===== src/rtl/lsu_pkg.sv =====
`default_nettype none
// ============================================================================
//  Module      : lsu_pkg
//  Description : Shared encodings for the load/store sequencer: access size
//                codes, FSM state enum and the size-to-byte-mask helper.
//                The ISSUE1/WAIT1 states are only reachable when
//                LSU_MISALIGN_SPLIT_EN is defined.
//  Revision    : 1.0 - initial release
// ============================================================================
package lsu_pkg;

    localparam logic [1:0] SZ_BYTE = 2'b00;
    localparam logic [1:0] SZ_HALF = 2'b01;
    localparam logic [1:0] SZ_WORD = 2'b10;
    localparam logic [1:0] SZ_ILL  = 2'b11;

    typedef enum logic [2:0] {
        ST_IDLE   = 3'd0,
        ST_ISSUE0 = 3'd1,
        ST_WAIT0  = 3'd2,
        ST_ISSUE1 = 3'd3,
        ST_WAIT1  = 3'd4,
        ST_RESP   = 3'd5
    } lsu_state_e;

    // Byte-enable pattern of an access before it is shifted to its lane.
    function automatic logic [3:0] size_mask(input logic [1:0] size);
        logic [3:0] mask;
        case (size)
            SZ_BYTE: mask = 4'b0001;
            SZ_HALF: mask = 4'b0011;
            SZ_WORD: mask = 4'b1111;
            default: mask = 4'b0000;
        endcase
        return mask;
    endfunction

endpackage
`default_nettype wire


===== src/rtl/lsu_ctrl_if.sv =====
`default_nettype none
// ============================================================================
//  Module      : lsu_ctrl_if
//  Description : Request/response and data-memory bus bundle of the
//                load/store sequencer. The slave modport is the sequencer's
//                view; the master modport is the execute stage + memory side.
//  Revision    : 1.0 - initial release
// ============================================================================
interface lsu_ctrl_if #(
    parameter int ADDR_W = 32
);
    logic              req_valid;
    logic              req_ready;
    logic              req_we;
    logic [1:0]        req_size;
    logic              req_unsigned;
    logic [ADDR_W-1:0] req_addr;
    logic [31:0]       req_wdata;
    logic              rsp_valid;
    logic [31:0]       rsp_rdata;
    logic              rsp_err;
    logic              mem_req;
    logic              mem_gnt;
    logic [ADDR_W-1:0] mem_addr;
    logic              mem_we;
    logic [3:0]        mem_be;
    logic [31:0]       mem_wdata;
    logic              mem_rvalid;
    logic [31:0]       mem_rdata;

    modport slave (
        input  req_valid, req_we, req_size, req_unsigned, req_addr, req_wdata,
        output req_ready, rsp_valid, rsp_rdata, rsp_err,
        output mem_req, mem_addr, mem_we, mem_be, mem_wdata,
        input  mem_gnt, mem_rvalid, mem_rdata
    );

    modport master (
        output req_valid, req_we, req_size, req_unsigned, req_addr, req_wdata,
        input  req_ready, rsp_valid, rsp_rdata, rsp_err,
        input  mem_req, mem_addr, mem_we, mem_be, mem_wdata,
        output mem_gnt, mem_rvalid, mem_rdata
    );
endinterface
`default_nettype wire


===== src/rtl/lsu_load_align.sv =====
`default_nettype none
// ============================================================================
//  Module      : lsu_load_align
//  Description : Combinational load-data aligner. Shifts the two captured
//                beats {hi, lo} right by the byte offset, truncates to the
//                access size and sign- or zero-extends to 32 bits.
//  Revision    : 1.0 - initial release
// ============================================================================
module lsu_load_align
    import lsu_pkg::*;
(
    input  wire logic [63:0] i_data,
    input  wire logic [1:0]  i_offset,
    input  wire logic [1:0]  i_size,
    input  wire logic        i_unsigned,
    output logic      [31:0] o_data
);

    logic [31:0] w_win;

    // Select the addressed window and extend it to a full word.
    always_comb begin
        w_win  = 32'(i_data >> {i_offset, 3'b000});
        o_data = w_win;
        case (i_size)
            SZ_BYTE: o_data = i_unsigned ? {24'b0, w_win[7:0]}
                                         : {{24{w_win[7]}}, w_win[7:0]};
            SZ_HALF: o_data = i_unsigned ? {16'b0, w_win[15:0]}
                                         : {{16{w_win[15]}}, w_win[15:0]};
            default: o_data = w_win;
        endcase
    end

endmodule
`default_nettype wire


===== src/rtl/lsu_ctrl.sv =====
`default_nettype none
// ============================================================================
//  Module      : lsu_ctrl
//  Description : Load/store sequencer between execute and the data-memory
//                port. One request in flight; word-aligned bus beats with
//                byte enables; extended load data on completion.
//                Build option LSU_MISALIGN_SPLIT_EN: when defined, accesses
//                crossing a word boundary are split into two beats; when
//                undefined they complete with rsp_err and no bus activity.
//  Revision    : 1.0 - initial release
// ============================================================================
module lsu_ctrl
    import lsu_pkg::*;
#(
    parameter int ADDR_W = 32
) (
    input  wire logic  clk,
    input  wire logic  rst_n,
    lsu_ctrl_if.slave  bus
);

    lsu_state_e        r_state;
    lsu_state_e        w_next;
    logic              r_req_ready;
    logic              r_we;
    logic [1:0]        r_size;
    logic              r_unsigned;
    logic [1:0]        r_off;
    logic              r_err;
    logic [ADDR_W-1:0] r_waddr;
    logic [31:0]       r_wdata;
    logic [31:0]       r_lo;
`ifdef LSU_MISALIGN_SPLIT_EN
    logic [31:0]       r_hi;
    logic              r_split;
`endif

    logic        w_accept;
    logic        w_cross;
    logic        w_bad;
    logic [7:0]  w_mask8;
    logic [63:0] w_wdata64;
    logic [63:0] w_ld_beats;
    logic [31:0] w_ld_data;

    assign w_accept = bus.req_valid & r_req_ready;

    // Does the incoming access straddle a word boundary?
    assign w_cross = ((bus.req_size == SZ_HALF) && (bus.req_addr[1:0] == 2'b11)) ||
                     ((bus.req_size == SZ_WORD) && (bus.req_addr[1:0] != 2'b00));

`ifdef LSU_MISALIGN_SPLIT_EN
    assign w_bad      = (bus.req_size == SZ_ILL);
    assign w_ld_beats = {r_hi, r_lo};
`else
    assign w_bad      = (bus.req_size == SZ_ILL) | w_cross;
    assign w_ld_beats = {32'b0, r_lo};
`endif

    // Lane placement of both beats, derived only from latched request state.
    assign w_mask8   = {4'b0000, size_mask(r_size)} << r_off;
    assign w_wdata64 = {32'b0, r_wdata} << {r_off, 3'b000};

    lsu_load_align u_load_align (
        .i_data     (w_ld_beats),
        .i_offset   (r_off),
        .i_size     (r_size),
        .i_unsigned (r_unsigned),
        .o_data     (w_ld_data)
    );

    // State register plus registered request-ready (low while in reset).
    always_ff @(posedge clk or negedge rst_n) begin
        if (!rst_n) begin
            r_state     <= ST_IDLE;
            r_req_ready <= 1'b0;
        end else begin
            r_state     <= w_next;
            r_req_ready <= (w_next == ST_IDLE);
        end
    end

    // Next-state decode.
    always_comb begin
        w_next = r_state;
        case (r_state)
            ST_IDLE:   if (w_accept) w_next = w_bad ? ST_RESP : ST_ISSUE0;
            ST_ISSUE0: if (bus.mem_gnt) w_next = ST_WAIT0;
`ifdef LSU_MISALIGN_SPLIT_EN
            ST_WAIT0:  if (bus.mem_rvalid) w_next = r_split ? ST_ISSUE1 : ST_RESP;
            ST_ISSUE1: if (bus.mem_gnt) w_next = ST_WAIT1;
            ST_WAIT1:  if (bus.mem_rvalid) w_next = ST_RESP;
`else
            ST_WAIT0:  if (bus.mem_rvalid) w_next = ST_RESP;
`endif
            ST_RESP:   w_next = ST_IDLE;
            default:   w_next = ST_IDLE;
        endcase
    end

    // Request latches and captured read beats.
    always_ff @(posedge clk or negedge rst_n) begin
        if (!rst_n) begin
            r_we       <= 1'b0;
            r_size     <= 2'b00;
            r_unsigned <= 1'b0;
            r_off      <= 2'b00;
            r_err      <= 1'b0;
            r_waddr    <= '0;
            r_wdata    <= 32'b0;
            r_lo       <= 32'b0;
`ifdef LSU_MISALIGN_SPLIT_EN
            r_hi       <= 32'b0;
            r_split    <= 1'b0;
`endif
        end else begin
            if ((r_state == ST_IDLE) && w_accept) begin
                r_we       <= bus.req_we;
                r_size     <= bus.req_size;
                r_unsigned <= bus.req_unsigned;
                r_off      <= bus.req_addr[1:0];
                r_err      <= w_bad;
                r_waddr    <= {bus.req_addr[ADDR_W-1:2], 2'b00};
                r_wdata    <= bus.req_wdata;
                r_lo       <= 32'b0;
`ifdef LSU_MISALIGN_SPLIT_EN
                r_hi       <= 32'b0;
                r_split    <= w_cross;
`endif
            end
            if ((r_state == ST_WAIT0) && bus.mem_rvalid) begin
                r_lo <= bus.mem_rdata;
            end
`ifdef LSU_MISALIGN_SPLIT_EN
            if ((r_state == ST_WAIT1) && bus.mem_rvalid) begin
                r_hi <= bus.mem_rdata;
            end
`endif
        end
    end

    // Bus and response outputs decoded from state and latched request.
    always_comb begin
        bus.req_ready = r_req_ready;
        bus.mem_req   = 1'b0;
        bus.mem_addr  = '0;
        bus.mem_we    = 1'b0;
        bus.mem_be    = 4'b0000;
        bus.mem_wdata = 32'b0;
        bus.rsp_valid = 1'b0;
        bus.rsp_err   = 1'b0;
        bus.rsp_rdata = 32'b0;
        case (r_state)
            ST_ISSUE0: begin
                bus.mem_req   = 1'b1;
                bus.mem_addr  = r_waddr;
                bus.mem_we    = r_we;
                bus.mem_be    = w_mask8[3:0];
                bus.mem_wdata = w_wdata64[31:0];
            end
`ifdef LSU_MISALIGN_SPLIT_EN
            ST_ISSUE1: begin
                bus.mem_req   = 1'b1;
                bus.mem_addr  = r_waddr + ADDR_W'(4);
                bus.mem_we    = r_we;
                bus.mem_be    = w_mask8[7:4];
                bus.mem_wdata = w_wdata64[63:32];
            end
`endif
            ST_RESP: begin
                bus.rsp_valid = 1'b1;
                bus.rsp_err   = r_err;
                bus.rsp_rdata = (r_err || r_we) ? 32'b0 : w_ld_data;
            end
            default: ;
        endcase
    end

endmodule
`default_nettype wire


===== src/flat_wrapper.sv =====
// flat-port wrapper written by rule: the top's interface ports become plain ports
module lsu_ctrl_flat import lsu_pkg::*;
#(
    parameter int ADDR_W = 32
)
  (clk, rst_n, bus_req_valid, bus_req_we, bus_req_size, bus_req_unsigned, bus_req_addr, bus_req_wdata, bus_req_ready, bus_rsp_valid, bus_rsp_rdata, bus_rsp_err, bus_mem_req, bus_mem_addr, bus_mem_we, bus_mem_be, bus_mem_wdata, bus_mem_gnt, bus_mem_rvalid, bus_mem_rdata);
  lsu_ctrl_if #(.ADDR_W(ADDR_W)) bus_i ();
  input  wire logic clk;
  input  wire logic rst_n;
  input wire logic [$bits(bus_i.req_valid)-1:0] bus_req_valid;
  input wire logic [$bits(bus_i.req_we)-1:0] bus_req_we;
  input wire logic [$bits(bus_i.req_size)-1:0] bus_req_size;
  input wire logic [$bits(bus_i.req_unsigned)-1:0] bus_req_unsigned;
  input wire logic [$bits(bus_i.req_addr)-1:0] bus_req_addr;
  input wire logic [$bits(bus_i.req_wdata)-1:0] bus_req_wdata;
  output wire logic [$bits(bus_i.req_ready)-1:0] bus_req_ready;
  output wire logic [$bits(bus_i.rsp_valid)-1:0] bus_rsp_valid;
  output wire logic [$bits(bus_i.rsp_rdata)-1:0] bus_rsp_rdata;
  output wire logic [$bits(bus_i.rsp_err)-1:0] bus_rsp_err;
  output wire logic [$bits(bus_i.mem_req)-1:0] bus_mem_req;
  output wire logic [$bits(bus_i.mem_addr)-1:0] bus_mem_addr;
  output wire logic [$bits(bus_i.mem_we)-1:0] bus_mem_we;
  output wire logic [$bits(bus_i.mem_be)-1:0] bus_mem_be;
  output wire logic [$bits(bus_i.mem_wdata)-1:0] bus_mem_wdata;
  input wire logic [$bits(bus_i.mem_gnt)-1:0] bus_mem_gnt;
  input wire logic [$bits(bus_i.mem_rvalid)-1:0] bus_mem_rvalid;
  input wire logic [$bits(bus_i.mem_rdata)-1:0] bus_mem_rdata;
  assign bus_i.req_valid = bus_req_valid;
  assign bus_i.req_we = bus_req_we;
  assign bus_i.req_size = bus_req_size;
  assign bus_i.req_unsigned = bus_req_unsigned;
  assign bus_i.req_addr = bus_req_addr;
  assign bus_i.req_wdata = bus_req_wdata;
  assign bus_req_ready = bus_i.req_ready;
  assign bus_rsp_valid = bus_i.rsp_valid;
  assign bus_rsp_rdata = bus_i.rsp_rdata;
  assign bus_rsp_err = bus_i.rsp_err;
  assign bus_mem_req = bus_i.mem_req;
  assign bus_mem_addr = bus_i.mem_addr;
  assign bus_mem_we = bus_i.mem_we;
  assign bus_mem_be = bus_i.mem_be;
  assign bus_mem_wdata = bus_i.mem_wdata;
  assign bus_i.mem_gnt = bus_mem_gnt;
  assign bus_i.mem_rvalid = bus_mem_rvalid;
  assign bus_i.mem_rdata = bus_mem_rdata;
  lsu_ctrl #(.ADDR_W(ADDR_W)) u_core (.clk(clk), .rst_n(rst_n), .bus(bus_i));
endmodule

===== config.mk =====
export PLATFORM = ihp-sg13g2
export DESIGN_NAME = lsu_ctrl_flat
export DESIGN_NICKNAME = d
export VERILOG_FILES = /design/src/rtl/lsu_pkg.sv /design/src/rtl/lsu_ctrl_if.sv /design/src/rtl/lsu_load_align.sv /design/src/rtl/lsu_ctrl.sv /design/src/flat_wrapper.sv
export SDC_FILE = /design/constraint.sdc
export NUM_CORES = 1
export LEC_CHECK = 0
export ABC_CLOCK_PERIOD_IN_PS = 1350
export BUFFER_PORTS_ARGS = -buffer_cell sg13g2_buf_2
export CAP_MARGIN = 20
export CORE_MARGIN = 18
export CORE_UTILIZATION = 50
export CTS_BUF_LIST = sg13g2_buf_2
export CTS_CLUSTER_DIAMETER = 200
export DETAILED_ROUTE_END_ITERATION = 10
export GPL_TIMING_DRIVEN = 0
export HOLD_SLACK_MARGIN = 0.05
export PLACE_DENSITY = 0.77
export SETUP_SLACK_MARGIN = 0.3
export SLEW_MARGIN = 20
export SYNTH_ARGS = -nofsm -noshare
export SYNTH_HDL_FRONTEND = slang
export SYNTH_HIERARCHICAL = 1
export SYNTH_SLANG_ARGS = --single-unit
export TNS_END_PERCENT = 5

===== constraint.sdc =====
create_clock -name clk -period 1.35 [get_ports clk]
set_clock_uncertainty 0.1 [all_clocks]
set_input_delay 0.2025 -clock clk [delete_from_list [all_inputs] [get_ports clk]]
set_output_delay 0.2025 -clock clk [all_outputs]
set_load 0.005 [all_outputs]

==> impl_metrics.tcl, run 1 <==
set metrics [dict create \
    regArea_um2 5160 \
    drc 0 \
    wl_per_cell_um 33.1 \
    place_congestion 0.571 \
    cts_sinks 105 \
    start_kind "register" \
    hpwl_um 25500 \
    setup.worst_path.start "u_core/r_size[0]" \
    worstSetupEndpointType "primary output" \
    synthCells 606 \
    grt_pass1_wl_um 53500 \
    antenna_found_initial 0 \
    cts-buffers-inserted 17 \
    fin_area_um2 18100 \
    p_total_w 0.0181 \
    endpoint "bus_rsp_rdata[30]" \
    drv_slew 0 \
    cp_slowest_cell "dfrbpq_2" \
    cts_tree "done" \
    start_util_pct 51.2 \
    std_cell_rows 40 \
    grt_pass1_vias 6909 \
    setup_ws_ps -440 \
    dieWidth_um 191 \
    slew_headroom_pct 88.6 \
    worst_pin_slew_ps 285 \
    nNetsFinal 1183 \
    hold_violations 0 \
    violations "fanout limit, setup timing" \
    multi_input_area_um2 5940 \
    yosys-top-cells-count "dfrbpq_1, and2_1, mux2_1" \
    critPathKind "reg -> out" \
    r2r_slack_ps -10 \
    max_freq_mhz 559 \
    clk_pin_slew_ps 90 \
    n_antenna_cell 0 \
    period_share_pct 133 \
    p_leak_nw 529 \
    fin_setup_tns_ps -30420 \
    ys_seq_area_share_pct 43.1 \
    synth_area_um2 11900 \
    crit_path_max_incr_delay_ps 230 \
    detail-route-antenna-nets 0 \
    overflow 0 \
    regToRegEndpoint "u_core/r_waddr[14]" \
    fillers 857 \
    grt_max_degree 17 \
    die_area_um2 36300 \
    wirelength_um 35800 \
    drtIter0Drc 557 \
    clk_root_buffer_cell "buf_2" \
    coreArea_um2 23300 \
    crit_path_frequent_cell "buf_8" \
    die_y_um 191 \
    synth_top_cell_by_area "dfrbpq_1" \
    post-place-ws_ps -562 \
    cp.required_ps 1050 \
    dpl_cell_area_um2 14700 \
    synth.top_cell.area_share_pct 43.1 \
    vias 6799 \
    synth_ff_type "dfrbpq_1" \
    yosysWarnings 5 \
    worst_r2r_startpoint "u_core/r_state[2]" \
    worst_skew_pair.late_latency_ps 360 \
    grt_use_total_pct 13.1 \
    routed_via_density 6.28 \
    ir_drop_v 0.0228 \
    io_buffers 207 \
    worstPathMaxFanout 8 \
    path_cells "buf_8 > mux4_1 > mux2_2 > buf_8 > buf_16 > a21o_1 > and2_1 > buf_2" \
    r2r_cells 10 \
    drive_above_1_share_pct 34.2 \
    dr.pass1.iters 5 \
    dpl.cell_count 930 \
    avgSynthCellArea_um2 19.7 \
    ys_ff_latch 105 \
    outcome "finished, violations left" \
    ioPinCount 210 \
    synth_most_common_cell "dfrbpq_1" \
    arrival_ps 1490 \
    fin_crit_ps 1790 \
    fin_cells 1083 \
    synthTopCellsByArea "dfrbpq_1, mux2_1, mux4_1, and2_1, o21ai_1" \
    hp-class "in -> reg" \
    htree_levels 4 \
    maxCapViolations 0 \
    tapCellCount 0 \
    cts_max_path_buffers 2 \
    rsz0062_at_grt "yes" \
    synthDistinctLibCells 31 \
    syn2layout_area_growth_pct 52.0 \
    power_density_nw_per_um2 998 \
    drv_fanout 1 \
    setup_violations 111 \
]
## power by group
group / internal [W] / switching, W / total, W
clock network: 0.000263 / 0.000675 / 0.000939
registers: 0.00634 / 0.000927 / 0.00727
logic: 0.00610 / 0.00381 / 0.00991
## per-layer routing
metal | vias to the layer above | track usage (%) | wire length (um)
Metal1 | 3180 | - | -
Metal2 | 3235 | 36.1 | 19200
Metal3 | 374 | 17.7 | 14100
Metal4 | 10 | 0.961 | 2440
Metal5 | - | 0 | 83
## area by class of cell
class | count | area share [%]
multi-input combinational | 433 | 32.8
timing repair buffer | 403 | 28.7
sequential | 105 | 28.4
buffer | 62 | 6.75
tie | 51 | 2.04
clock buffer | 17 | 0.850
inverter | 5 | 0.240
clock inverter | 7 | 0.210
## state kept, by name, indices dropped and copies added (netlist names)
signal,cells
u_core/r_we,1
u_core/r_size,2
u_core/r_err,1
u_core/r_off,2
u_core/r_wdata,32
u_core/r_lo,32
u_core/r_waddr,30
u_core/bus.req_ready,1
u_core/r_state,3
u_core/r_unsigned,1
## stage by stage
stage	util (%)	hold WS [ps]
after floorplan	-	180
after global placement	60.9	207
after detailed placement	63.0	208
after CTS	77.1	72.5
after global routing	77.9	2.55
final	77.9	53.2
## worst max-delay path, delay by kind of cell, from the launching register on
| kind | cells | cell delay (ps) |
|---|---|---|
| simple gates | 1 | 80 |
| flops | 1 | 230 |
| mux | 2 | 380 |
| compound gates | 1 | 110 |
| buf+inv | 4 | 320 |
## what timing repair did
action,4_1_cts,5_1_grt
gates resized for setup,169,32
pin swaps,14,8
setup buffers,25,1
hold buffers,102,1
setup endpoints to repair,214,207
endpoints found under the hold margin,103,3
## logic make-up (layout without fill, tap and decap cells)
kind of cell	after synthesis	after routing	share of synthesized area (%)
mux	120	120	23.9
compound gates	113	113	9.48
buf+inv	67	494	8.30
flops	105	105	43.1
simple gates	200	200	15.1
other cells	1	51	0.0608
## layout by cell type (no fill, tap or decap), types with 8 or more instances in the layout
cell type	n
buf_1	52
a21o_1	25
buf_4	9
nor2_2	9
a21oi_1	12
a22oi_1	9
nor3_1	8
dfrbpq_1	97
nand3_1	32
buf_8	47
mux4_1	34
buf_2	248
mux2_1	85
o21ai_1	67
dfrbpq_2	8
inv_1	9
nor2_1	21
dlygate4sd3_1	103
buf_16	23
and2_1	99
tielo	51
nor3_2	14
## worst min path at each step
stage                                    to  cells after the start           start  slack, ps
after floorplan              u_core/r_lo[0]                      2  u_core/r_lo[0]        180
after global placement       u_core/r_lo[1]                      2  u_core/r_lo[1]        210
after detailed placement     u_core/r_lo[5]                      2  u_core/r_lo[5]        210
after CTS                   u_core/r_lo[18]                      2           rst_n         70
after global routing      u_core/r_state[2]                      4  bus_mem_rvalid          3
final                     u_core/r_state[2]                      4  bus_mem_rvalid         50
Power figures use the tool's default switching activity.
==> run 2: changes to the inputs <==
Settings changed: SETUP_SLACK_MARGIN 0.3 to not set.
==> run 2 against run 1 <==
  * Global-route usage fell by 0.086 points
  * Count of clock-buffer cells in the layout did not move
  * Cell area rose by 0.82%
  * Highest routed layer unchanged
  * Sequential share of layout area fell by 0.24 points
  * Critical path type unchanged
  * Register-to-register slack got worse by 20 ps
  * Die area did not move
  * Cell count rose by 0.18%
  * Routed wire length rose by 1.9%
  * Non-clock buffer count rose by 2
  * The run still ends with fanout limit, setup timing unresolved
  * Utilization rose by 0.64 points
  * Sequential power barely moved
==> impl_metrics.tcl, run 2 (synthesized netlist as in run 1, its figures left out) <==
set metrics [dict create \
    start_kind "register" \
    place_congestion 0.573 \
    metal4_length_um 2700 \
    arrival_ps 1480 \
    r2r_cells 10 \
    ir_drop_v 0.0118 \
    drv_slew 0 \
    grt_pass1_wl_um 52900 \
    die_y_um 191 \
    grt_use_total_pct 13.0 \
    drtIter0Drc 683 \
    worst_r2r_startpoint "u_core/r_state[2]" \
    htree_levels 4 \
    die_area_um2 36300 \
    n_antenna_cell 0 \
    crit_path_max_incr_delay_ps 220 \
    power_density_nw_per_um2 1010 \
    reg_top3 "u_core/r_lo: 32 flops, u_core/r_wdata: 32 flops, u_core/r_waddr: 30 flops" \
    setup.worst_path.start "u_core/r_size[0]" \
    cts-buffers-inserted 17 \
    hpwl_um 25000 \
    clk_pin_slew_ps 80 \
    worst_skew_pair.late_latency_ps 370 \
    p_total_w 0.0185 \
    coreArea_um2 23300 \
    violations "fanout limit, setup timing" \
    hold_violations 0 \
    setup_ws_ps -431 \
    cts_sinks 105 \
    drc 0 \
    wl_per_cell_um 33.7 \
    detail-route-antenna-nets 0 \
    start_util_pct 51.2 \
    maxCapViolations 0 \
    clk_root_buffer_cell "buf_2" \
    final_common_cell "buf_2" \
    antenna_found_initial 0 \
    cp_slowest_cell "dfrbpq_2" \
    worst_pin_slew_ps 264 \
    outcome "finished, violations left" \
    metal2_usage_pct 34.8 \
    dieWidth_um 191 \
    final_cell_mix "buf_2, dlygate4sd3_1, and2_1" \
    dr.pass1.iters 5 \
    cts_tree "done" \
    syn2layout_area_growth_pct 53.2 \
    route.metal3.wl_um 14200 \
    hp-class "in -> async" \
    regToRegEndpoint "u_core/r_waddr[27]" \
    overflow 0 \
    path_cells "buf_8 > mux4_1 > mux2_2 > buf_8 > buf_2 > a21o_1 > and2_1 > buf_2" \
    wirelength_um 36500 \
    use_metal3_pct 18.2 \
    p_leak_nw 525 \
    vias 6821 \
    drive_above_1_share_pct 33.3 \
    tapCellCount 0 \
    final_util_pct 78.5 \
    worstPathMaxFanout 3 \
    cp.required_ps 1050 \
    cts_max_path_buffers 2 \
    r2r_slack_ps -30 \
    rsz0062_at_grt "yes" \
    critPathKind "reg -> out" \
    fin_crit_ps 1780 \
    io_buffers 207 \
    grt_pass1_vias 6849 \
    grt_use_metal4_pct 1.20 \
    grt_max_degree 17 \
    nNetsFinal 1185 \
    drv_fanout 1 \
    period_share_pct 132 \
    routed_via_density 6.29 \
    top_usage_layer "Metal2" \
    wl_metal2_um 19400 \
    std_cell_rows 40 \
    setup_violations 122 \
    worstSetupEndpointType "primary output" \
    fin_setup_tns_ps -30250 \
    slew_headroom_pct 89.5 \
    ioPinCount 210 \
    max_freq_mhz 562 \
]
==> run 2: layout make-up <==
| type | instances | area [um^2] |
|---|---|---|
| multi-input combinational | 433 | 5960 |
| fill | 826 | 5000 |
| inverter | 5 | 59.9 |
| buffer | 62 | 1350 |
| clock buffer | 17 | 154 |
| sequential | 105 | 5160 |
| clock inverter | 7 | 38.1 |
| tie | 51 | 370 |
| timing repair buffer | 405 | 5200 |
==> run 2: worst max-delay path by stage <==
stage | slack, ps | to
floorplan | 60 | bus_rsp_rdata[16]
global placement | -450 | u_core/r_lo[8]
detailed placement | -580 | u_core/r_waddr[26]
CTS | -430 | bus_rsp_rdata[21]
global route | -540 | bus_rsp_rdata[30]
finish | -430 | bus_rsp_rdata[21]
==> run 2: worst max-delay path, delay by kind of cell, from the launching register on <==
kind,cells,cell delay [ps]
buffers and inverters,4,330
and+or+nand+nor,1,70
DFF,1,220
muxes,2,380
AOI/OAI and AO/OA,1,120
==> run 2: repair_timing <==
item	4_1_cts	5_1_grt
hold endpoints to repair	104	0
pin swaps	17	4
gates cloned	0	0
hold buffers	102	0
setup endpoints to repair	178	182
setup buffers	28	0
gates resized for setup	151	47
==> run 2: power breakdown <==
group,internal (W),switching (W)
clock,0.000264,0.000695
combinational,0.00630,0.00392
sequential,0.00634,0.000941
==> run 2: metrics by stage <==
stage,area (um^2),hold WS [ps],instances,setup slack [ps]
2_1_floorplan,12300,180,656,64.5
5_1_grt,18300,59.8,1085,-544
4_1_cts,17900,82.8,1085,-432
3_3_place_gp,14200,206,863,-453
3_5_place_dp,14700,209,931,-582
6_report,18300,103,1085,-431
==> run 2: metal layers <==
layer / part of all wire [%] / vias to the layer above
Metal1: - / 3200
Metal2: 53 / 3203
Metal3: 39 / 395
Metal4: 7.4 / 23
Metal5: 0.47 / -
==> run 3: changes to the inputs <==
Settings changed: BUFFER_PORTS_ARGS -buffer_cell sg13g2_buf_2 to not set, DONT_BUFFER_PORTS set to 1, PLACE_DENSITY 0.77 to 0.67.
==> run 3 against run 2 <==
  * Non-clock buffer count is 219 lower
  * Global-route usage is 1.8 points lower
  * Clock power is 4.1% lower
  * Via count is 19% lower
  * Routed wire length is 15% lower
  * Critical path depth is 1 lower
  * Highest routed layer unchanged
  * The run ends with hold timing, fanout limit, setup timing unresolved
  * Cell area is 11% lower
==> impl_metrics.tcl, run 3 (synthesized netlist as in run 1, its figures left out) <==
set metrics [dict create \
    hold_violations 105 \
    wl_per_cell_um 35.7 \
    antenna_found_initial 0 \
    metal4_length_um 1310 \
    routed_via_density 6.35 \
    route.metal3.wl_um 13900 \
    detail-route-antenna-nets 0 \
    ir_drop_v 0.0100 \
    power_density_nw_per_um2 1060 \
    htree_levels 4 \
    drv_fanout 1 \
    drc 0 \
    worst_skew_pair.late_latency_ps 370 \
    die_y_um 191 \
    period_share_pct 126 \
    hold-worst-slack_ps -158 \
    wirelength_um 30900 \
    cts_sinks 105 \
    cp.required_ps 1050 \
    violations "hold timing, fanout limit, setup timing" \
    n_antenna_cell 0 \
    worst_pin_slew_ps 231 \
    slew_headroom_pct 90.8 \
    wl_metal2_um 15600 \
    dpl_cell_area_um2 12700 \
    outcome "finished, violations left" \
    hpwl_um 23100 \
    drtIter0Drc 418 \
    rsz0062_at_grt "yes" \
    fin_cells 866 \
    multi_input_area_um2 5970 \
    hp-class "in -> async" \
    start_util_pct 51.2 \
    max_freq_mhz 586 \
    ioPinCount 210 \
    dpl.cell_count 705 \
    p_leak_nw 617 \
    coreArea_um2 23300 \
    tapCellCount 0 \
    final_util_pct 69.6 \
    final_common_cell "dlygate4sd3_1" \
    fin_crit_ps 1710 \
    maxCapViolations 0 \
    start_kind "register" \
    fin_area_um2 16200 \
    grt_use_total_pct 11.2 \
    fillers 972 \
    setup_ws_ps -355 \
    die_area_um2 36300 \
    cts_tree "done" \
    final_cell_mix "dlygate4sd3_1, dfrbpq_1, and2_1, mux2_1, o21ai_1" \
    clk_pin_slew_ps 80 \
    nNetsFinal 966 \
    place_congestion 0.578 \
    dr.pass1.iters 4 \
    r2r_slack_ps -60 \
    grt_pass1_wl_um 45000 \
    clk_root_buffer_cell "buf_2" \
    worstPathMaxFanout 8 \
    setup_violations 114 \
    drv_slew 0 \
    drive_above_1_share_pct 19.2 \
    vias 5495 \
    syn2layout_area_growth_pct 35.7 \
    arrival_ps 1400 \
    dieWidth_um 191 \
    critPathKind "reg -> out" \
    worstSetupEndpointType "primary output" \
    overflow 0 \
    grt_max_degree 106 \
    grt_pass1_vias 5793 \
    reg_top3 "u_core/r_lo: 32 flops, u_core/r_wdata: 32 flops, u_core/r_waddr: 30 flops" \
    regArea_um2 5160 \
    cts-buffers-inserted 17 \
    std_cell_rows 40 \
    cts_max_path_buffers 2 \
    io_buffers 0 \
]
==> run 3: cell type report <==
cell class              instances  share of cell area (%)
multi-input cells             433                    36.8
flip-flops and latches        105                    31.8
repair buffers                186                    20.0
plain buffers                  62                    7.56
tie cells                      51                    2.28
clock buffers                  17                   0.952
inverters                       5                   0.291
clock inverters                 7                   0.235
==> run 3: repair_timing <==
item	4_1_cts	5_1_grt
gates resized for setup	164	36
hold endpoints to repair	209	107
pin swaps	29	5
endpoints found under the setup margin	185	159
cloned	0	0
setup buffers	26	2
hold buffers	105	2
==> run 3: worst paths after layout <==
kind                       depth (start not counted)               start                 end
setup / recovery                                   7    u_core/r_size[0]   bus_rsp_rdata[26]
min in group clk                                   5      bus_mem_rvalid     u_core/r_lo[23]
max in group asynchronous                          0               rst_n  u_core/r_wdata[30]
setup reg to reg                                  10   u_core/r_state[2]  u_core/r_waddr[23]
hold reg to reg                                    1  u_core/r_waddr[27]  u_core/r_waddr[27]
hold / removal                                     0               rst_n      u_core/r_lo[5]
==> run 3: metrics by stage <==
step                      setup TNS (ps)  power, W  setup slack (ps)
after floorplan                        0    0.0124              64.5
after global placement             -3770    0.0136              -141
after detailed placement          -39690    0.0141              -568
after CTS                         -26030    0.0169              -375
after global routing              -38530    0.0180              -476
final                             -24410    0.0172              -355
==> run 3: report_power, final <==
group / switching (W) / internal, W / total, W
combinational: 0.00346 / 0.00560 / 0.00907
sequential: 0.000916 / 0.00634 / 0.00726
clock: 0.000657 / 0.000263 / 0.000920
==> run 3: critical path: stages (launching register included) <==
cell and delay [ps]:
dfrbpq_2 220, buf_8 80, mux4_1 220, mux2_2 160
buf_8 90, buf_16 70, a21o_1 120, and2_2 90
==> run 3: metal layers <==
layer   track usage [%]  vias up  share of wire [%]
Metal5                0        -               0.17
Metal4            0.554        7                4.2
Metal3             17.7      186                 45
Metal2             27.6     2564                 51
Metal1                -     2738                  -
